The PDK used here is IHP SG13G2 with a modified .lib file: the timing, capacitance and power values were changed, while the .lef, .gds and wire RC files are unchanged. All results below are for the modified .lib, and differ from what the original PDK gives.

`src/rtl/ticket_queue.sv`:
```
// ---------------------------------------------------------------------------
// ticket_queue
//
// Customer ticket issuer and waiting-line buffer feeding the counter
// dispatcher. Each rising edge of the arrival button claims the next ticket
// number. The number is stored with the customer's requested service time in
// a first-word-fall-through FIFO. The dispatcher sees the head entry
// combinationally and removes it with a one-cycle pop strobe.
//
// Ports:
//   clk           in   clock, all state updates on the rising edge
//   rst           in   synchronous active-high reset
//   arrive_in     in   synchronised arrival button level
//   st_in         in   service time for the arriving customer
//   re_in         in   pop strobe from the dispatcher
//   empty         out  FIFO holds no entries
//   full          out  FIFO holds DEPTH entries
//   qn_out        out  head ticket number, 0 while empty
//   qt_out        out  head service time, 0 while empty
//   count_out     out  current occupancy, 0..DEPTH
//   next_num_out  out  number the next accepted arrival will receive
//   drop_out      out  one-cycle pulse after an arrival rejected while full
// ---------------------------------------------------------------------------
module ticket_queue #(
    parameter int NUM_W      = 4,
    parameter int TIME_W     = 4,
    parameter int DEPTH_LOG2 = 3
) (
    input  logic                  clk,
    input  logic                  rst,
    input  logic                  arrive_in,
    input  logic [TIME_W-1:0]     st_in,
    input  logic                  re_in,
    output logic                  empty,
    output logic                  full,
    output logic [NUM_W-1:0]      qn_out,
    output logic [TIME_W-1:0]     qt_out,
    output logic [DEPTH_LOG2:0]   count_out,
    output logic [NUM_W-1:0]      next_num_out,
    output logic                  drop_out
);

    localparam int DEPTH = 2 ** DEPTH_LOG2;
    localparam int CNT_W = DEPTH_LOG2 + 1;

    localparam logic [CNT_W-1:0]      CNT_FULL  = CNT_W'(DEPTH);
    localparam logic [CNT_W-1:0]      CNT_ONE   = CNT_W'(1);
    localparam logic [DEPTH_LOG2-1:0] PTR_ONE   = DEPTH_LOG2'(1);
    localparam logic [NUM_W-1:0]      NUM_FIRST = NUM_W'(1);
    localparam logic [NUM_W-1:0]      NUM_LAST  = '1;
    localparam logic [TIME_W-1:0]     TIME_MIN  = TIME_W'(1);

    typedef struct packed {
        logic [NUM_W-1:0]  num;
        logic [TIME_W-1:0] tm;
    } entry_t;

    // Storage is deliberately left unreset; empty gating of the head outputs
    // keeps stale contents from ever being observed.
    entry_t mem_q [DEPTH];

    logic                  arrive_q,   arrive_d;
    logic [DEPTH_LOG2-1:0] wp_q,       wp_d;
    logic [DEPTH_LOG2-1:0] rp_q,       rp_d;
    logic [CNT_W-1:0]      count_q,    count_d;
    logic [NUM_W-1:0]      next_num_q, next_num_d;
    logic                  drop_q,     drop_d;

    logic                  push_req;
    logic                  pop;
    logic                  push;
    logic [TIME_W-1:0]     st_eff;
    entry_t                head;

    // Request qualification. A pop while full frees the slot the push needs,
    // so a full FIFO still accepts an arrival that coincides with a pop.
    always_comb begin
        push_req = arrive_in & ~arrive_q;
        pop      = re_in & (count_q != '0);
        push     = push_req & ((count_q != CNT_FULL) | pop);
        // A zero service time would look like "no work" downstream, so it is
        // stored as the minimum of one.
        st_eff   = (st_in == '0) ? TIME_MIN : st_in;
    end

    // Next-state computation for pointers, occupancy, numbering and drop.
    always_comb begin
        arrive_d   = arrive_in;
        wp_d       = wp_q;
        rp_d       = rp_q;
        count_d    = count_q;
        next_num_d = next_num_q;
        drop_d     = push_req & ~push;

        if (push) begin
            wp_d = wp_q + PTR_ONE;
            // Ticket 0 means "no customer", so numbering skips it on wrap.
            next_num_d = (next_num_q == NUM_LAST) ? NUM_FIRST
                                                  : next_num_q + NUM_FIRST;
        end

        if (pop) begin
            rp_d = rp_q + PTR_ONE;
        end

        unique case ({push, pop})
            2'b10:   count_d = count_q + CNT_ONE;
            2'b01:   count_d = count_q - CNT_ONE;
            default: count_d = count_q;
        endcase
    end

    // State register. During reset the edge detector still tracks the button,
    // so a button held across reset release does not issue a ticket.
    always_ff @(posedge clk) begin
        if (rst) begin
            arrive_q   <= arrive_in;
            wp_q       <= '0;
            rp_q       <= '0;
            count_q    <= '0;
            next_num_q <= NUM_FIRST;
            drop_q     <= 1'b0;
        end else begin
            arrive_q   <= arrive_d;
            wp_q       <= wp_d;
            rp_q       <= rp_d;
            count_q    <= count_d;
            next_num_q <= next_num_d;
            drop_q     <= drop_d;
        end
    end

    // Entry write; reset wins over a coincident push.
    always_ff @(posedge clk) begin
        if (!rst && push) begin
            mem_q[wp_q] <= '{num: next_num_q, tm: st_eff};
        end
    end

    // First-word-fall-through head and status flags.
    always_comb begin
        head         = mem_q[rp_q];
        empty        = (count_q == '0);
        full         = (count_q == CNT_FULL);
        qn_out       = empty ? '0 : head.num;
        qt_out       = empty ? '0 : head.tm;
        count_out    = count_q;
        next_num_out = next_num_q;
        drop_out     = drop_q;
    end

endmodule

```
`config.mk`:
```
export PLATFORM = ihp-sg13g2
export DESIGN_NAME = ticket_queue
export DESIGN_NICKNAME = d
export VERILOG_FILES = /design/src/rtl/ticket_queue.sv
export SDC_FILE = /design/constraint.sdc
export NUM_CORES = 1
export LEC_CHECK = 0
export ABC_CLOCK_PERIOD_IN_PS = 3800
export BUFFER_PORTS_ARGS = -buffer_cell sg13g2_buf_2
export CAP_MARGIN = 20
export CORE_UTILIZATION = 49
export CTS_BUF_LIST = sg13g2_buf_16
export CTS_CLUSTER_DIAMETER = 30
export DETAILED_ROUTE_END_ITERATION = 6
export LIB_FILES = /design/modified/sg13g2_stdcell_typ_1p20V_25C.lib
export PLACE_DENSITY = 0.69
export SLEW_MARGIN = 20
export SYNTH_ARGS = -nofsm -noshare
export SYNTH_HDL_FRONTEND = slang
export SYNTH_SLANG_ARGS = --single-unit
export TNS_END_PERCENT = 50
```
`constraint.sdc`:
```
create_clock -name clk -period 3.8 [get_ports clk]
set_input_delay 0.19 -clock clk [delete_from_list [all_inputs] [get_ports clk]]
set_output_delay 0.19 -clock clk [all_outputs]
set_load 0.02 [all_outputs]
```
`ihp-sg13g2_excerpts/config.mk`:
```
# Excerpt of ihp-sg13g2/config.mk
# The design's config.mk overrides what is set with ?=.
export DONT_USE_CELLS += \
sg13g2_lgcp_1 \
sg13g2_sighold \
sg13g2_slgcp_1 \
sg13g2_dfrbp_2
export CORE_MARGIN ?= 17.5
export PLACE_DENSITY ?= 0.65
export MIN_ROUTING_LAYER    ?= Metal2
export MAX_ROUTING_LAYER    ?= Metal5
```
`ihp-sg13g2_excerpts/tech.lef`:
```
# Excerpt of ihp-sg13g2/lef/sg13g2_tech.lef
LAYER Metal1
  TYPE ROUTING ;
  DIRECTION HORIZONTAL ;
  PITCH 0.42 ;
  WIDTH 0.16 ;
END Metal1
LAYER Metal2
  TYPE ROUTING ;
  DIRECTION VERTICAL ;
  PITCH 0.48 ;
  WIDTH 0.20 ;
END Metal2
LAYER Metal3
  TYPE ROUTING ;
  DIRECTION HORIZONTAL ;
  PITCH 0.42 ;
  WIDTH 0.20 ;
END Metal3
LAYER Metal4
  TYPE ROUTING ;
  DIRECTION VERTICAL ;
  PITCH 0.48 ;
  WIDTH 0.20 ;
END Metal4
LAYER Metal5
  TYPE ROUTING ;
  DIRECTION HORIZONTAL ;
  PITCH 0.42 ;
  WIDTH 0.20 ;
END Metal5
# Excerpt of ihp-sg13g2/lef/sg13g2_stdcell.lef
SITE CoreSite
  CLASS CORE ;
  SIZE 0.48 BY 3.78 ;
END CoreSite
```
`ihp-sg13g2_excerpts/setRC.tcl`:
```
# Excerpt of ihp-sg13g2/setRC.tcl
# kohm/um and pF/um, for estimates until the routed wires are extracted.
set_layer_rc -layer Metal2 -resistance 2.53519E-03 -capacitance 1.69121E-04
set_layer_rc -layer Metal3 -resistance 1.54329E-03 -capacitance 1.82832E-04
set_layer_rc -layer Metal4 -resistance 6.31424E-04 -capacitance 1.66454E-04
set_layer_rc -layer Metal5 -resistance 6.84051E-04 -capacitance 8.57431E-05
set_wire_rc -signal -resistance 2.07259E-03 -capacitance 1.73072E-04
set_wire_rc -clock -resistance 2.48603E-03 -capacitance 1.44812E-04
```
`ihp-sg13g2_excerpts/modified/cells.lib`:
```
/* Modified .lib (not the original IHP SG13G2 values) */
/* An excerpt, not the whole library; the values are the modified ones that the flow read. It holds,
   for a selection of cell families, the type with the most total area after synthesis (run 1). Some
   cells of the worst setup path after layout (run 1) are included. Some of that path's arcs have
   their delay table, with only the index points near the path's slews and loads. Where several
   tables fit an arc's edges, the slowest sets its delay; tables that set no delay on this path are
   left out. Further tables are examples, with their first few index points only. Other cells,
   attributes and tables are omitted. */
/* /design/modified/sg13g2_stdcell_typ_1p20V_25C.lib (modified) */
library (sg13g2_stdcell_typ_1p20V_25C) {
  delay_model : table_lookup;
  capacitive_load_unit (1,pf);
  leakage_power_unit : "1pW";
  time_unit : "1ns";
  voltage_unit : "1V";
  nom_voltage : 1.2;
  power_lut_template (POWER_7x7ds1) {
    variable_1 : input_transition_time;
    variable_2 : total_output_net_capacitance;
  }
  lu_table_template (TIMING_DELAY_7x7ds1) {
    variable_1 : input_net_transition;
    variable_2 : total_output_net_capacitance;
  }
  power_lut_template (passive_POWER_7x1ds1) {
    variable_1 : input_transition_time;
  }
  cell (sg13g2_a21o_1) {
    area : 12.7008;
    pin (X) {
      direction : "output";
      function : "((A1*A2)+B1)";
      timing () {
        related_pin : "B1";
        timing_sense : positive_unate;
        timing_type : combinational;
        when : "(A1 * !A2)";
        cell_fall (TIMING_DELAY_7x7ds1) {
          index_1 ("0.0966, 0.174");
          index_2 ("0.039, 0.0648");
          values ( \
            "0.324511, 0.40893", \
            "0.361225, 0.445897" \
          );
        }
      }
    }
    pin (A1) {
      direction : "input";
      capacitance : 0.00217406;
      rise_capacitance : 0.00216798;
      fall_capacitance : 0.00218015;
    }
    pin (A2) {
      direction : "input";
      capacitance : 0.00224587;
      rise_capacitance : 0.00228111;
      fall_capacitance : 0.00221062;
    }
    pin (B1) {
      direction : "input";
      capacitance : 0.0021053;
      rise_capacitance : 0.00215677;
      fall_capacitance : 0.00205385;
    }
  }
  cell (sg13g2_a21oi_1) {
    area : 9.072;
    cell_leakage_power : 90.4368;
    pin (Y) {
      direction : "output";
      function : "!((A1*A2)+B1)";
    }
    pin (A1) {
      direction : "input";
      capacitance : 0.00241114;
      rise_capacitance : 0.00238874;
      fall_capacitance : 0.00243354;
    }
    pin (A2) {
      direction : "input";
      capacitance : 0.00243959;
      rise_capacitance : 0.00247666;
      fall_capacitance : 0.00240253;
    }
    pin (B1) {
      direction : "input";
      capacitance : 0.00230263;
      rise_capacitance : 0.00235904;
      fall_capacitance : 0.00224623;
    }
  }
  cell (sg13g2_and3_1) {
    area : 12.7008;
    cell_leakage_power : 153.995;
    pin (X) {
      direction : "output";
      function : "(A*B*C)";
      timing () {
        related_pin : "A";
        timing_sense : positive_unate;
        timing_type : combinational;
        cell_rise (TIMING_DELAY_7x7ds1) {
          index_1 ("0.0186, 0.0966");
          index_2 ("0.001, 0.0234");
          values ( \
            "0.103385, 0.190334", \
            "0.139955, 0.227491" \
          );
        }
      }
    }
    pin (A) {
      direction : "input";
      capacitance : 0.00251036;
      rise_capacitance : 0.00250331;
      fall_capacitance : 0.0025174;
    }
    pin (B) {
      direction : "input";
      capacitance : 0.00248927;
      rise_capacitance : 0.00253096;
      fall_capacitance : 0.00244757;
    }
    pin (C) {
      direction : "input";
      capacitance : 0.00249726;
      rise_capacitance : 0.00255084;
      fall_capacitance : 0.00244367;
    }
  }
  cell (sg13g2_buf_1) {
    area : 7.2576;
    cell_leakage_power : 90.4599;
    pin (X) {
      direction : "output";
      function : "A";
      internal_power () {
        related_pin : "A";
        rise_power (POWER_7x7ds1) {
          index_1 ("0.0186, 0.0966, 0.174");
          index_2 ("0.001, 0.0234");
          values ( \
            "0.00531441, 0.00569571", \
            "0.00506204, 0.00537457", \
            "0.00509737, 0.00532664" \
          );
        }
      }
    }
    pin (A) {
      direction : "input";
      capacitance : 0.00176544;
      rise_capacitance : 0.00178833;
      fall_capacitance : 0.00174256;
    }
  }
  cell (sg13g2_dfrbpq_1) {
    area : 48.9888;
    cell_leakage_power : 520.726;
    pin (Q) {
      direction : "output";
      function : "IQ";
      timing () {
        related_pin : "CLK";
        timing_sense : non_unate;
        timing_type : rising_edge;
        cell_rise (TIMING_DELAY_7x7ds1) {
          index_1 ("0.0186, 0.0966, 0.174");
          index_2 ("0.001, 0.0234, 0.039");
          values ( \
            "0.19539, 0.276945, 0.33109", \
            "0.242354, 0.324627, 0.378918", \
            "0.27444, 0.356563, 0.410839" \
          );
        }
      }
    }
    pin (CLK) {
      direction : "input";
      capacitance : 0.00246502;
      rise_capacitance : 0.00264272;
      fall_capacitance : 0.00225769;
      internal_power () {
        rise_power (passive_POWER_7x1ds1) {
          index_1 ("0.0186, 0.0966, 0.174");
          values ( \
            "0.00938978, 0.00906142, 0.00908386" \
          );
        }
      }
    }
    pin (D) {
      direction : "input";
      capacitance : 0.00126346;
      rise_capacitance : 0.00125448;
      fall_capacitance : 0.00127245;
    }
    pin (RESET_B) {
      direction : "input";
      capacitance : 0.00452713;
      rise_capacitance : 0.00453597;
      fall_capacitance : 0.00451976;
    }
    ff (IQ,IQN) {
      clear : "RESET_B'";
      clocked_on : "CLK";
      next_state : "D";
    }
  }
  cell (sg13g2_dlygate4sd3_1) {
    area : 16.3296;
    pin (X) {
      direction : "output";
      function : "A";
      timing () {
        related_pin : "A";
        timing_sense : positive_unate;
        timing_type : combinational;
        cell_rise (TIMING_DELAY_7x7ds1) {
          index_1 ("0.0186, 0.0966");
          index_2 ("0.001, 0.0234, 0.039");
          values ( \
            "0.569334, 0.697876, 0.771867", \
            "0.636354, 0.764958, 0.838815" \
          );
        }
      }
    }
    pin (A) {
      direction : "input";
      capacitance : 0.00117137;
      rise_capacitance : 0.00115686;
      fall_capacitance : 0.00118587;
    }
  }
  cell (sg13g2_inv_1) {
    area : 5.4432;
    cell_leakage_power : 90.7246;
    pin (Y) {
      direction : "output";
      function : "!(A)";
      timing () {
        related_pin : "A";
        timing_sense : negative_unate;
        timing_type : combinational;
        cell_rise (TIMING_DELAY_7x7ds1) {
          index_1 ("0.0186, 0.0966");
          index_2 ("0.001, 0.0234");
          values ( \
            "0.0341374, 0.140929", \
            "0.0661234, 0.211449" \
          );
        }
      }
    }
    pin (A) {
      direction : "input";
      capacitance : 0.00260938;
      rise_capacitance : 0.00265647;
      fall_capacitance : 0.0025623;
    }
  }
  cell (sg13g2_mux2_1) {
    area : 18.144;
    cell_leakage_power : 312.851;
    pin (X) {
      direction : "output";
      function : "(!S*A0)+(S*A1)";
      timing () {
        related_pin : "S";
        timing_sense : negative_unate;
        timing_type : combinational;
        when : "(A0 * !A1)";
        cell_fall (TIMING_DELAY_7x7ds1) {
          index_1 ("0.3294, 0.6408, 1.263");
          index_2 ("0.001, 0.0234");
          values ( \
            "0.284203, 0.367999", \
            "0.34089, 0.424716", \
            "0.419402, 0.50414" \
          );
        }
      }
      internal_power () {
        related_pin : "S";
        rise_power (POWER_7x7ds1) {
          index_1 ("0.0186, 0.0966");
          index_2 ("0.001, 0.0234");
          values ( \
            "0.0058999, 0.00614729", \
            "0.00584053, 0.00607537" \
          );
        }
      }
    }
    pin (A0) {
      direction : "input";
      capacitance : 0.00230786;
      rise_capacitance : 0.0023431;
      fall_capacitance : 0.00227261;
    }
    pin (A1) {
      direction : "input";
      capacitance : 0.00239423;
      rise_capacitance : 0.00242933;
      fall_capacitance : 0.00235913;
    }
    pin (S) {
      direction : "input";
      capacitance : 0.00419176;
      rise_capacitance : 0.00423017;
      fall_capacitance : 0.00415334;
    }
  }
  cell (sg13g2_nand2_1) {
    area : 7.2576;
    cell_leakage_power : 74.746;
    pin (Y) {
      direction : "output";
      function : "!(A*B)";
    }
    pin (A) {
      direction : "input";
      capacitance : 0.00282821;
      rise_capacitance : 0.00286909;
      fall_capacitance : 0.00278734;
    }
    pin (B) {
      direction : "input";
      capacitance : 0.00291856;
      rise_capacitance : 0.00303411;
      fall_capacitance : 0.002803;
    }
  }
  cell (sg13g2_nand2b_1) {
    area : 9.072;
    pin (Y) {
      direction : "output";
      function : "!(!A_N*B)";
      timing () {
        related_pin : "B";
        timing_sense : negative_unate;
        timing_type : combinational;
        cell_fall (TIMING_DELAY_7x7ds1) {
          index_1 ("0.0186, 0.0966");
          index_2 ("0.001, 0.0234");
          values ( \
            "0.0435337, 0.152382", \
            "0.0703445, 0.193161" \
          );
        }
      }
    }
    pin (A_N) {
      direction : "input";
      capacitance : 0.00219734;
      rise_capacitance : 0.00222666;
      fall_capacitance : 0.00216801;
    }
    pin (B) {
      direction : "input";
      capacitance : 0.00296486;
      rise_capacitance : 0.00308084;
      fall_capacitance : 0.0028489;
    }
  }
  cell (sg13g2_nor2_1) {
    area : 7.2576;
    cell_leakage_power : 84.582;
    pin (Y) {
      direction : "output";
      function : "!(A+B)";
    }
    pin (A) {
      direction : "input";
      capacitance : 0.00304068;
      rise_capacitance : 0.00301218;
      fall_capacitance : 0.00306918;
    }
    pin (B) {
      direction : "input";
      capacitance : 0.00291906;
      rise_capacitance : 0.00299277;
      fall_capacitance : 0.00284534;
    }
  }
  cell (sg13g2_nor4_2) {
    area : 21.7728;
    pin (Y) {
      direction : "output";
      function : "!(A+B+C+D)";
      timing () {
        related_pin : "C";
        timing_sense : negative_unate;
        timing_type : combinational;
        cell_rise (TIMING_DELAY_7x7ds1) {
          index_1 ("0.174, 0.3294");
          index_2 ("0.0468, 0.078");
          values ( \
            "0.817157, 1.18023", \
            "0.913617, 1.28009" \
          );
        }
      }
    }
    pin (A) {
      direction : "input";
      capacitance : 0.00575888;
      rise_capacitance : 0.00569235;
      fall_capacitance : 0.0058254;
    }
    pin (B) {
      direction : "input";
      capacitance : 0.00571716;
      rise_capacitance : 0.00569981;
      fall_capacitance : 0.0057345;
    }
    pin (C) {
      direction : "input";
      capacitance : 0.00567206;
      rise_capacitance : 0.00570015;
      fall_capacitance : 0.00564397;
    }
    pin (D) {
      direction : "input";
      capacitance : 0.00553397;
      rise_capacitance : 0.00571868;
      fall_capacitance : 0.00534926;
    }
  }
  cell (sg13g2_o21ai_1) {
    area : 9.072;
    cell_leakage_power : 93.7136;
    pin (Y) {
      direction : "output";
      function : "!((A1+A2)*B1)";
      timing () {
        related_pin : "A1";
        timing_sense : negative_unate;
        timing_type : combinational;
        cell_rise (TIMING_DELAY_7x7ds1) {
          index_1 ("0.0186, 0.0966");
          index_2 ("0.001, 0.0234, 0.039");
          values ( \
            "0.0828835, 0.277297, 0.41042", \
            "0.118232, 0.31748, 0.450953" \
          );
        }
      }
    }
    pin (A1) {
      direction : "input";
      capacitance : 0.00273096;
      rise_capacitance : 0.00280599;
      fall_capacitance : 0.00265593;
    }
    pin (A2) {
      direction : "input";
      capacitance : 0.00270589;
      rise_capacitance : 0.00285731;
      fall_capacitance : 0.00255446;
    }
    pin (B1) {
      direction : "input";
      capacitance : 0.0025998;
      rise_capacitance : 0.00267269;
      fall_capacitance : 0.00252691;
    }
  }
  cell (sg13g2_or3_1) {
    area : 12.7008;
    cell_leakage_power : 123.142;
    pin (X) {
      direction : "output";
      function : "(A+B+C)";
      timing () {
        related_pin : "A";
        timing_sense : positive_unate;
        timing_type : combinational;
        cell_rise (TIMING_DELAY_7x7ds1) {
          index_1 ("0.0186, 0.0966, 0.174");
          index_2 ("0.001, 0.0234, 0.039");
          values ( \
            "0.0768221, 0.157314, 0.209329", \
            "0.125476, 0.206438, 0.258405", \
            "0.158554, 0.240816, 0.292738" \
          );
        }
      }
    }
    pin (A) {
      direction : "input";
      capacitance : 0.00204944;
      rise_capacitance : 0.0020578;
      fall_capacitance : 0.00204109;
    }
    pin (B) {
      direction : "input";
      capacitance : 0.00199683;
      rise_capacitance : 0.00202586;
      fall_capacitance : 0.0019678;
    }
    pin (C) {
      direction : "input";
      capacitance : 0.00189843;
      rise_capacitance : 0.00197452;
      fall_capacitance : 0.00182236;
    }
  }
  cell (sg13g2_tiehi) {
    area : 7.2576;
    cell_leakage_power : 44.1302;
    pin (L_HI) {
      direction : "output";
      function : "1";
    }
  }
  cell (sg13g2_xor2_1) {
    area : 14.5152;
    cell_leakage_power : 140.461;
    pin (X) {
      direction : "output";
      function : "(A^B)";
      timing () {
        related_pin : "A";
        timing_sense : non_unate;
        timing_type : combinational;
        cell_rise (TIMING_DELAY_7x7ds1) {
          index_1 ("0.0186, 0.0966, 0.174");
          index_2 ("0.001, 0.0234");
          values ( \
            "0.073995, 0.24024", \
            "0.110048, 0.281946", \
            "0.132111, 0.317054" \
          );
        }
      }
    }
    pin (A) {
      direction : "input";
      capacitance : 0.00545801;
      rise_capacitance : 0.00552297;
      fall_capacitance : 0.00539304;
    }
    pin (B) {
      direction : "input";
      capacitance : 0.00487883;
      rise_capacitance : 0.00495593;
      fall_capacitance : 0.00480173;
    }
  }
}
```
The following results are with the modified .lib, not the original.
# == Use of the excerpt's cells after synthesis (run 1) ==
# synth_cells_by_type
cell,n,area_um2
dfrbpq_1,83,4066.1
mux2_1,67,1215.6
buf_1,17,123.4
nand2_1,17,123.4
nor2_1,16,116.1
a21oi_1,12,108.9
xor2_1,7,101.6
nand2b_1,10,90.7
nor4_2,3,65.3
o21ai_1,3,27.2
and3_1,2,25.4
inv_1,4,21.8
a21o_1,1,12.7
or3_1,1,12.7
tiehi,1,7.3
types not in the excerpt (14),49,985.2
total,293,7103.4

# == Worst setup path after layout (run 1), arc by arc ==
# Extracted parasitics: loads include the wires, and delays are computed at the effective capacitance, not at the whole load.
# layout_launch
kind,input port to flip-flop
port_arrival_ns,0.1900
# layout_arcs
cell,arc,edge_in_out,input_wire_delay_ns,input_slew_ns,fanout,load_cap_pF,arc_delay_ns
dlygate4sd3_1,A->X,rise->rise,0.0000,0.0000,1,0.0024,0.5616
buf_2,A->X,rise->rise,0.0000,0.0538,3,0.0108,0.1453
nand2b_1,B->Y,rise->fall,0.0001,0.0564,5,0.0218,0.1638
a21o_1,B1->X,fall->fall,0.0002,0.1579,7,0.0395,0.3550
nor4_2,C->Y,fall->rise,0.0004,0.1924,8,0.0662,1.0538
mux2_1,S->X,rise->fall,0.0006,1.1616,1,0.0041,0.4183
# layout_capture
arrival_time_ns,2.8891
required_ns,3.9831
setup_slack_ns,1.0940

The following results are with the modified .lib, not the original.
==> summary.md, run 1 <==
| Metric | Value |
|---|---|
| Via density | 5.501 |
| Endpoints failing hold | 0 |
| Setup CP Type | in2reg |
| Vias in the first global route | roughly 2600 |
| Final Cycle Share | between 70% and 80% |
| Slew Viols, Final | 0 |
| Placer congestion estimate | 0.4749 |
| Normalized max-slew margin | about 54% |
| R2r startpoint | count_out[1]$_SDFFE_PP0P_ |
| Cts hold-fix bufs | 1 |
| #FFs+latches synth | 83 |
| Via count | about 2300 |
| Total iterations of the first detailed-routing run | 4 |
| Post-DP HPWL | 7.933 mm |
| Minimum clock period | 2.706 ns |
| CTS tree | done |
| Clock tree buffer depth | 2 |
| RSZ-0062 raised after global routing | false |
| Dpl ws | approximately 1.3 ns |
| Total negative slack | 0 ns |
| Max-cap violations | 0 |
| I/O pins | 27 |
| NumNets Final | 424 |
| CP Data Required Time | 3.98 ns |
| CP endpoint | mem_q[5][5]$_DFFE_PP_ |
| TAP cells | 0 |
| Final WL | about 11 mm |
| Top-area cell type share of the netlist area | 57.24% |
| Worst setup EP type | register |
| DRC viols | 0 |
| Setup Fix Bufs, Post-CTS | 0 |
| Largest area contributor in the netlist | dfrbpq_1 |
| Grt total ovfl | 0 |
| Reg2reg end | mem_q[5][5]$_DFFE_PP_ |
| Worst-Skew Late Latency | 0.34 ns |
| Largest net degree at the start of global routing | 17 |
| CP Max Fanout | 8 |
| Resized Gates After CTS | 0 |
| Post-synthesis cell type count | 29 |
| WL Metal4 | 156 um |
| Outcome | complete, but fails checks |
| Min-delay worst type | in2reg |
| Hold_sp | rst |
| Initial antenna violation count | 0 |
| Syn avg cell area | between 20 and 25 um2 |
| Main combinational cell family by area after synthesis | multiplexers |
| CP Launch Type | primary input |
| Core Region | 0.01406 mm2 |
| Share of cells above drive strength 1 | approximately 11% |
| Fin cells | 427 |
| Crit path launch | arrive_in |
| Sequential area share after synthesis | 57.24% |
| Top post-synthesis cells by area | dfrbpq_1 57%, mux2_1 17%, mux4_1 8.6% |
| Cell area after synthesis | 0.007103 mm2 |
| Antenna-violating nets left | 0 |
| Die width | 155.4 um |
| Critical Path AT | ~2.9 ns |
| PD cells | 263.3 mW/mm2 |
| Filler cells | roughly 670 |
| Port bufs | 26 |
| Area fraction in compound gates after synthesis | roughly 2.1% |
| Die area | 0.02415 mm2 |
| Simple-gate area share of the yosys netlist | 9.451% |
| Fin worst setup slack | roughly 1.1 ns |
| Metal3 WL | slightly below 5 mm |
| Clk sinks | between 80 and 90 |
| Site Rows | 31 |
| Metal2 wire length | 5.938 mm |
| Most frequent cells in the layout | 83 x dfrbpq_1, 83 x tiehi, 67 x mux2_1 |
| Worst reg2reg path depth | 4 |
| Synth-to-Final Area Change | 22.76% |
| Initial core utilization | a little over 50% |
| Max Freq | around 370 MHz |
| Leak Pwr | 321.8 nW |
| R2r setup slk | 1.31 ns |
| Max-fanout violation count | 1 |
| Diode count | 0 |
| Mux cell area share after synthesis | 25.70% |
| Worst Max-Slew Pin Slew | 1.162 ns |
| WL/cell | between 20 and 30 um |
| Failing checks | max-fanout violations |
| Layout Skew | about 0.0036 ns |
| Setup violators final | 0 |
| First-pass GRT wire length | 17.65 mm |
| DR iter-0 viols | 93 |
| XOR/XNOR share of the synthesized area | 2.248% |
| Cells after Synth | between 200 and 300 |
| Max VDD drop | 0.003473 V |
| Ys Warns | 1 |
| Clk pin slew, worst setup/hold paths | 0.04 ns |
| Total CTS buffers | 17 |
| Global Route Usage Sum | 6.652% |
| Dpl cells | 396 |
| H-tree level count | 4 |
| Die Ht | 155.4 um |
| CTS root buffer | buf_16 |
[area by class of cell]
cell class	instances	area (um2)	share of cell area, %
clock buffer	17	771.1	8.843
clock inverter	13	70.76	0.8115
inverter	4	21.77	0.2497
multi-input combinational	182	2805	32.17
sequential	83	4066	46.63
tie	83	602.4	6.908
timing repair buffer	45	382.8	4.390
[worst min-delay path by stage]
stage / depth (start not counted) / end / slack, ns
floorplan: 0 / arrive_q$_DFF_P_ / 0.23
global placement: 1 / arrive_q$_DFF_P_ / 0.35
detailed placement: 1 / arrive_q$_DFF_P_ / 0.35
CTS: 3 / next_num_out[0]$_SDFFE_PP1P_ / 0.20
global route: 3 / next_num_out[0]$_SDFFE_PP1P_ / 0.24
finish: 3 / next_num_out[0]$_SDFFE_PP1P_ / 0.23
[through the flow]
stage / power (mW) / cell area (um2) / hold WS (ns) / util (%)
CTS: 2.314 / 8720 / 0.2047 / 62.01
detailed placement: 1.457 / 7862 / 0.3547 / 55.91
finish: 2.296 / 8720 / 0.2322 / 62.01
global placement: 1.452 / 7862 / 0.3540 / 55.91
global route: 2.389 / 8720 / 0.2380 / 62.01
floorplan: 1.343 / 7699 / 0.2303 / -
[per-layer routing]
| layer | track usage, % | share of wire [%] | vias to the layer above |
|---|---|---|---|
| Metal5 | 0 | 0.13 | - |
| Metal4 | 0.1892 | 1.4 | 2 |
| Metal3 | 10.56 | 44 | 17 |
| Metal2 | 16.54 | 54 | 1031 |
| Metal1 | - | - | 1299 |
[worst max-delay path, stage by stage]
cell,delay (ns)
dlygate4sd3_1,0.56
buf_2,0.15
nand2b_1,0.16
a21o_1,0.36
nor4_2,1.05
mux2_1,0.42
[cells by family (layout without fill, tap and decap cells)]
family	after synthesis	in the layout
buf+inv	27	79
flops	83	83
other cells	1	83
simple gates	72	72
compound gates	16	16
mux	83	83
xor+xnor	11	11
[flip-flops by register name, summed over array words and instances (netlist names), named ones only]
register,flops
mem_q,64
drop_out,1
rp_q,3
next_num_out,4
arrive_q,1
wp_q,3
count_out,4
[power by group]
part	internal [mW]	switching [mW]	total, mW
Clock	0.607	0.243	0.851
Combinational	0.132	0.183	0.316
Sequential	1.09	0.0387	1.13
[synthesized netlist by cell type (all sizes together)]
cell type   n
nand2b     10
nor4        3
and2        1
o21ai       3
nand2      17
nand4       3
mux2       67
a21oi      12
nor3        5
a21o        1
or3         1
nand3       6
and4        1
xnor2       4
inv         4
buf        23
dfrbpq     83
nor2b       5
or2         1
nand3b      1
nor2       16
and3        2
tiehi       1
mux4       16
xor2        7
Note: power is estimated with default switching activity, not from simulation.
==> inputs of run 2 (changes only) <==
--- a/config.mk
+++ b/config.mk
@@ -5,7 +5,8 @@
 export SDC_FILE = /design/constraint.sdc
 export NUM_CORES = 1
 export LEC_CHECK = 0
-export ABC_CLOCK_PERIOD_IN_PS = 3800
+export ABC_AREA = 1
+export ABC_CLOCK_PERIOD_IN_PS = 2200
 export BUFFER_PORTS_ARGS = -buffer_cell sg13g2_buf_2
 export CAP_MARGIN = 20
 export CORE_UTILIZATION = 49
@@ -13,7 +14,7 @@
 export CTS_CLUSTER_DIAMETER = 30
 export DETAILED_ROUTE_END_ITERATION = 6
 export LIB_FILES = /design/modified/sg13g2_stdcell_typ_1p20V_25C.lib
-export PLACE_DENSITY = 0.69
+export PLACE_DENSITY = 0.72
 export SLEW_MARGIN = 20
 export SYNTH_ARGS = -nofsm -noshare
 export SYNTH_HDL_FRONTEND = slang
==> constraint.sdc (replaced) <==
create_clock -name clk -period 2.2 [get_ports clk]
set_input_delay 0.11 -clock clk [delete_from_list [all_inputs] [get_ports clk]]
set_output_delay 0.11 -clock clk [all_outputs]
set_load 0.02 [all_outputs]
The following results are with the modified .lib, not the original.
==> run 2 against run 1 <==
Net effect: synthesized area up 5.4%; largest power group unchanged; critical endpoint is now mem_q[4][0]$_DFFE_PP_; critical path type unchanged; worst hold slack worse by 0.16 ns; via count grew 50%; highest routed layer is now Metal4; the run still ends with max-fanout violations unresolved.
==> summary.md, run 2 <==
| Metric | Value |
|---|---|
| Max reg flops | between 60 and 70 |
| Top_reg_cell synth | dfrbpq_1 |
| Via count | between 3000 and 4000 |
| Metal3 WL | 5.800 mm |
| CTS root buffer | buf_16 |
| Antenna-violating nets left | 0 |
| Min Hold Slack | 0.07428 ns |
| RSZ-0062 raised after global routing | true |
| Crit-path cells | dlygate4sd3_1 > buf_2 > nand2_1 > inv_1 > nand2_2 > inv_4 > nand2_2 > inv_4 > nand2_2 > inv_4 > nand3_1 > buf_1 > o21ai_1 |
| Leak Pwr | 326.1 nW |
| Post-synthesis cell type count | 22 |
| Filler cells | 780 |
| Core Region | ~0.015 mm2 |
| Clock Power Share | 37.7% |
| CP Data Required Time | 2.37 ns |
| CTS tree | done |
| Min-delay worst type | in2reg |
| Fin worst setup slack | 0.1360 ns |
| Psw | 0.8261 mW |
| Most frequent cell after synthesis | o21ai_1 |
| Critical Path AT | about 2.2 ns |
| Largest net degree at the start of global routing | 17 |
| Clk pin slew, worst setup/hold paths | 0.04 ns |
| Max VDD drop | 0.005364 V |
| Syn avg cell area | 15.46 um2 |
| Endpoints failing hold | 0 |
| Share of cells above drive strength 1 | 10.63% |
| TAP cells | 0 |
| Cell area after synthesis | 0.007484 mm2 |
| Setup CP Type | in2reg |
| CP Max Fanout | 8 |
| DR iter-0 viols | a little under 200 |
| Placer congestion estimate | 0.4637 |
| Metal2 wire length | 7.485 mm |
| Port bufs | 26 |
| P_int | 3.103 mW |
| CP Launch Type | primary input |
| NumNets Final | 637 |
| Most frequent cells in the layout | 103 x o21ai_1, 84 x nand2_1, 83 x dfrbpq_1, 83 x tiehi, 71 x inv_1 |
| Crit-path max cell delay | 0.57 ns |
| Top-area cell type share of the netlist area | 54.33% |
| Setup violators final | 0 |
| Grt total ovfl | 0 |
| Worst Max-Slew Pin Slew | 0.4159 ns |
| Post-synth top cells | 103 x o21ai_1, 84 x nand2_1, 83 x dfrbpq_1, 59 x inv_1, 54 x nand3_1 |
| Largest area contributor in the netlist | dfrbpq_1 |
| Total CTS buffers | 17 |
| Gate power share | 13.2% |
| Placement Cell Area | between 0.008 and 0.009 mm2 |
| Synth-to-Final Area Change | 23.27% |
| Slew Viols, Final | 0 |
| Area occupied by multi-input gates | 0.002683 mm2 |
| Final WL | 13.78 mm |
| Final instance area | slightly above 0.009 mm2 |
| Total iterations of the first detailed-routing run | 4 |
| Max Freq | 484.5 MHz |
| Outcome | complete, but fails checks |
| Sequential Power Share | 49.1% |
| Global Route Usage Sum | 7.741% |
| Register area | 0.004066 mm2 |
| Sw Share | 21.03% |
| DRC viols | 0 |
| Die Ht | 158.6 um |
| WL/cell | 21.52 um |
| Max-cap violations | 0 |
| Layout Skew | 0.008111 ns |
| Biggest register | mem_q |
| Diode count | 0 |
| Via density | 5.491 |
| Total Power | 3.929 mW |
| Die area | 0.02515 mm2 |
| PD cells | 425.9 mW/mm2 |
| Clock tree buffer depth | 2 |
| Failing checks | max-fanout violations |
| Clk sinks | 83 |
| Ys Warns | 1 |
| #FFs+latches synth | 83 |
| Vias in the first global route | 3568 |
| First-pass GRT wire length | 22.55 mm |
| Top post-synthesis cells by area | dfrbpq_1 54%, o21ai_1 12%, nand2_1 8.1% |
| Minimum clock period | 2.064 ns |
| I/O pins | 27 |
| Final Cycle Share | 93.82% |
| Initial core utilization | 50.35% |
| WL Metal4 | 488 um |
| Most common cell after layout, fill and taps aside | o21ai_1 |
| Worst-Skew Late Latency | 0.35 ns |
| Dpl ws | approximately 0.24 ns |
| Max-fanout violation count | 1 |
| Site Rows | 32 |
| Normalized max-slew margin | 83.41% |
| CP max stage cell | dlygate4sd3_1 |
| Post-DP HPWL | 10.43 mm |
| Cells after Synth | roughly 480 |
| Die width | 158.6 um |
| Initial antenna violation count | 0 |
| Worst setup EP type | register |
| Sequential area share after synthesis | 54.33% |
| Crit path buf inv count | 7 |
| H-tree level count | 4 |
| Delay-heaviest family, CP | buffers and inverters |
## run 2: power by group through the flow
stage | Combinational [mW] | Clock [mW] | Sequential [mW]
final | 0.517 | 1.48 | 1.93
after global routing | 0.588 | 1.57 | 1.94
after CTS | 0.515 | 1.51 | 1.93
after detailed placement | 0.509 | 0 | 1.95
after global placement | 0.501 | 0 | 1.95
after floorplan | 0.332 | 0 | 1.95
## run 2: metrics by stage
stage | utilization, % | instances | TNS, ns
detailed placement | 55.82 | 608 | 0
floorplan | - | 566 | 0
finish | 62.07 | 640 | 0
global placement | 55.82 | 608 | 0
CTS | 61.61 | 639 | 0
global route | 62.07 | 640 | -0.003667
## run 2: worst reg2reg max path: stages, from the launching register on
cell,delay [ns]
dfrbpq_1,0.28
inv_4,0.08
nand3_1,0.12
inv_2,0.09
nand3b_1,0.16
nand2_2,0.12
inv_4,0.09
nand2_2,0.06
inv_4,0.07
nand2_2,0.05
inv_4,0.06
nand2_2,0.05
inv_4,0.06
nand2_2,0.04
buf_1,0.28
nand2_1,0.11
o21ai_1,0.07
## run 2: routing by layer
layer   part of all wire, %  track usage (%)  vias up
Metal1                    -                -     1861
Metal2                   54            20.02     1574
Metal3                   42            11.82       79
Metal4                  3.5           0.1248        0
Metal5                    0                0        -
## run 2: path summary, 6_finish.rpt
path                        startpoint                     to  slack [ns]  depth (start not counted)
max                          arrive_in  mem_q[4][0]$_DFFE_PP_        0.14                         13
min                                rst    drop_out$_SDFF_PP0_        0.07                          2
min reg2reg      mem_q[0][2]$_DFFE_PP_  mem_q[0][2]$_DFFE_PP_        0.36                          2
max reg2reg  count_out[0]$_SDFFE_PP0P_  mem_q[1][7]$_DFFE_PP_        0.23                         16
## run 2: final cells by class
cell class	count	share of cell area, %
inverters	67	4.405
clock buffers	17	8.358
repair buffers	70	6.785
flip-flops and latches	83	44.07
clock inverters	13	0.7670
multi-input cells	307	29.09
tie cells	83	6.529
## run 2: cell families (layout without fill, tap and decap cells)
| kind of cell | count (synthesis) | after routing | synth area share, % |
|---|---|---|---|
| AND/OR/NAND/NOR | 192 | 192 | 21.62 |
| flip-flops | 83 | 83 | 54.33 |
| other | 1 | 83 | 0.09697 |
| AO/OA/AOI/OAI | 113 | 113 | 13.84 |
| XOR/XNOR | 2 | 2 | 0.3879 |
| buffers and inverters | 93 | 167 | 9.721 |
## run 2: repair_timing
| action | 4_1_cts | 5_1_grt |
|---|---|---|
| pin swaps | 0 | 0 |
| endpoints found under the hold margin | 1 | 0 |
| setup buffers | 0 | 1 |
| resized for setup | 1 | 14 |
| endpoints found under the setup margin | 2 | 27 |
| hold buffers | 1 | 0 |
| cloned | 0 | 0 |
==> inputs of run 3 (changes only) <==
--- a/config.mk
+++ b/config.mk
@@ -9,12 +9,12 @@
 export ABC_CLOCK_PERIOD_IN_PS = 2200
 export BUFFER_PORTS_ARGS = -buffer_cell sg13g2_buf_2
 export CAP_MARGIN = 20
-export CORE_UTILIZATION = 49
+export CORE_UTILIZATION = 54
 export CTS_BUF_LIST = sg13g2_buf_16
 export CTS_CLUSTER_DIAMETER = 30
 export DETAILED_ROUTE_END_ITERATION = 6
 export LIB_FILES = /design/modified/sg13g2_stdcell_typ_1p20V_25C.lib
-export PLACE_DENSITY = 0.72
+export PLACE_DENSITY = 0.78
 export SLEW_MARGIN = 20
 export SYNTH_ARGS = -nofsm -noshare
 export SYNTH_HDL_FRONTEND = slang
The following results are with the modified .lib, not the original.
==> run 3 against run 2 <==
Net effect: critical endpoint is now mem_q[4][2]$_DFFE_PP_; critical path depth did not move; worst hold slack got worse by 0.031 ns; the flow still finishes with violations (max-fanout violations); global-route usage rose by 0.86 points; first-iteration DRC count rose by 37%; clock power barely moved; highest routed layer unchanged; clock-buffer cell count did not move; non-clock buffer count fell by 2; utilization rose by 7.2 points; register-to-register slack got worse by 0.04 ns.
==> summary.md, run 3 (synthesis results as in run 2) <==
| Metric | Value |
|---|---|
| Outcome | complete, but fails checks |
| Failing checks | max-fanout violations |
| Fin worst setup slack | 0.09983 ns |
| Clk pin slew, worst setup/hold paths | approximately 0.04 ns |
| Total negative slack | 0 ns |
| Normalized max-slew margin | 84.11% |
| Initial antenna violation count | 0 |
| Minimum clock period | 2.100 ns |
| Clk sinks | 83 |
| Max VDD drop | 0.008263 V |
| PD cells | 427.9 mW/mm2 |
| Vias in the first global route | 3455 |
| Placer congestion estimate | ~0.44 |
| Min-delay worst type | in2reg |
| Min Hold Slack | ~0.043 ns |
| Total iterations of the first detailed-routing run | 5 |
| Dpl ws | 0.1975 ns |
| Setup violators final | 0 |
| DR iter-0 viols | 270 |
| Area occupied by multi-input gates | 0.002683 mm2 |
| Die area | about 0.023 mm2 |
| CP Max Fanout | 6 |
| Worst setup EP type | register |
| Die width | around 150 um |
| First-pass GRT wire length | 22.54 mm |
| DRC viols | 0 |
| Total CTS buffers | 17 |
| Core Region | 0.01328 mm2 |
| Clock tree buffer depth | 2 |
| Endpoints failing hold | 0 |
| Largest net degree at the start of global routing | 17 |
| Via count | 3611 |
| CTS tree | done |
| Via density | about 5.7 |
| Worst Max-Slew Pin Slew | 0.3984 ns |
| Critical Path AT | 2.27 ns |
| Global Route Usage Sum | 8.600% |
| Max-fanout violation count | 1 |
| Biggest register | mem_q |
| Synth-to-Final Area Change | 23.01% |
| H-tree level count | 4 |
| CP Data Required Time | 2.37 ns |
| Share of cells above drive strength 1 | 11.44% |
| Most frequent cells in the layout | 103 x o21ai_1, 84 x nand2_1, 83 x tiehi |
| Port bufs | 26 |
| Post-DP HPWL | 10.58 mm |
| Slew Viols, Final | 0 |
| Max reg flops | between 60 and 70 |
| Register area | between 0.004 and 0.005 mm2 |
| RSZ-0062 raised after global routing | true |
| Diode count | 0 |
| Max Freq | between 400 and 500 MHz |
| TAP cells | 0 |
| Max-cap violations | 0 |
| Leak Pwr | 254.6 nW |
| Final WL | between 10 and 15 mm |
| Fin cells | around 640 |
| Grt total ovfl | 0 |
| Total Power | 3.939 mW |
| CTS root buffer | buf_16 |
| Site Rows | 30 |
| Die Ht | 152.7 um |
| WL/cell | 22.42 um |
| Initial core utilization | a little under three fifths |
| NumNets Final | 635 |
| CP Launch Type | primary input |
| Layout Skew | around 0.012 ns |
| Most common cell after layout, fill and taps aside | o21ai_1 |
| Worst-Skew Late Latency | about 0.35 ns |
| Antenna-violating nets left | 0 |
| Setup CP Type | in2reg |
| Dpl cells | 607 |
| I/O pins | 27 |
| Final Cycle Share | 95.46% |
| Filler cells | 638 |
## run 3: cell count changes in the layout (fill, tap and decap cells not counted), sizes merged
| cell | before | now |
|---|---|---|
| buf | 86 | 84 |
## run 3: area by class of cell
type                       instances  share of cell area, %
clock buffer                      17                  8.376
clock inverter                    13                 0.7686
inverter                          67                  4.434
multi-input combinational        307                  29.15
sequential                        83                  44.19
tie                               83                  6.543
timing repair buffer              68                  6.543
## run 3: path summary, 6_finish.rpt
path | from | to | slack, ns | cells past startpoint
max | arrive_in | mem_q[4][2]$_DFFE_PP_ | 0.1 | 13
min | rst | drop_out$_SDFF_PP0_ | 0.04 | 2
max reg2reg | count_out[2]$_SDFFE_PP0P_ | mem_q[4][2]$_DFFE_PP_ | 0.19 | 13
min reg2reg | mem_q[6][5]$_DFFE_PP_ | mem_q[6][5]$_DFFE_PP_ | 0.36 | 2
## run 3: report_power, final
| group | internal [mW] | switching (mW) | total, mW |
|---|---|---|---|
| Sequential | 1.87 | 0.0607 | 1.94 |
| Combinational | 0.181 | 0.339 | 0.519 |
| Clock | 1.05 | 0.434 | 1.48 |
## run 3: metrics by stage
stage	util, %	cell area [um2]
global placement	62.40	8288
finish	69.32	9206
floorplan	-	8080
CTS	68.89	9150
global route	69.32	9206
detailed placement	62.40	8288
## run 3: layer usage
metal | GRT usage (%) | wire [um]
Metal4 | 0.2943 | 913
Metal5 | 0 | 0
Metal2 | 24.61 | 7957
Metal3 | 11.24 | 5431
## run 3: critical path: stages
cell,delay (ns)
dlygate4sd3_1,0.56
buf_2,0.14
nand2_1,0.13
inv_1,0.12
nand2_2,0.15
inv_4,0.10
nand2_2,0.08
inv_4,0.08
nand2_2,0.07
inv_4,0.06
nand3_1,0.23
buf_2,0.29
o21ai_1,0.15
## run 3: timing repair
item                                    4_1_cts  5_1_grt
setup buffers                                 0        0
resized for setup                             2       18
gates cloned                                  0        0
endpoints found under the hold margin         1        0
endpoints found under the setup margin        2       22
hold buffers                                  1        0
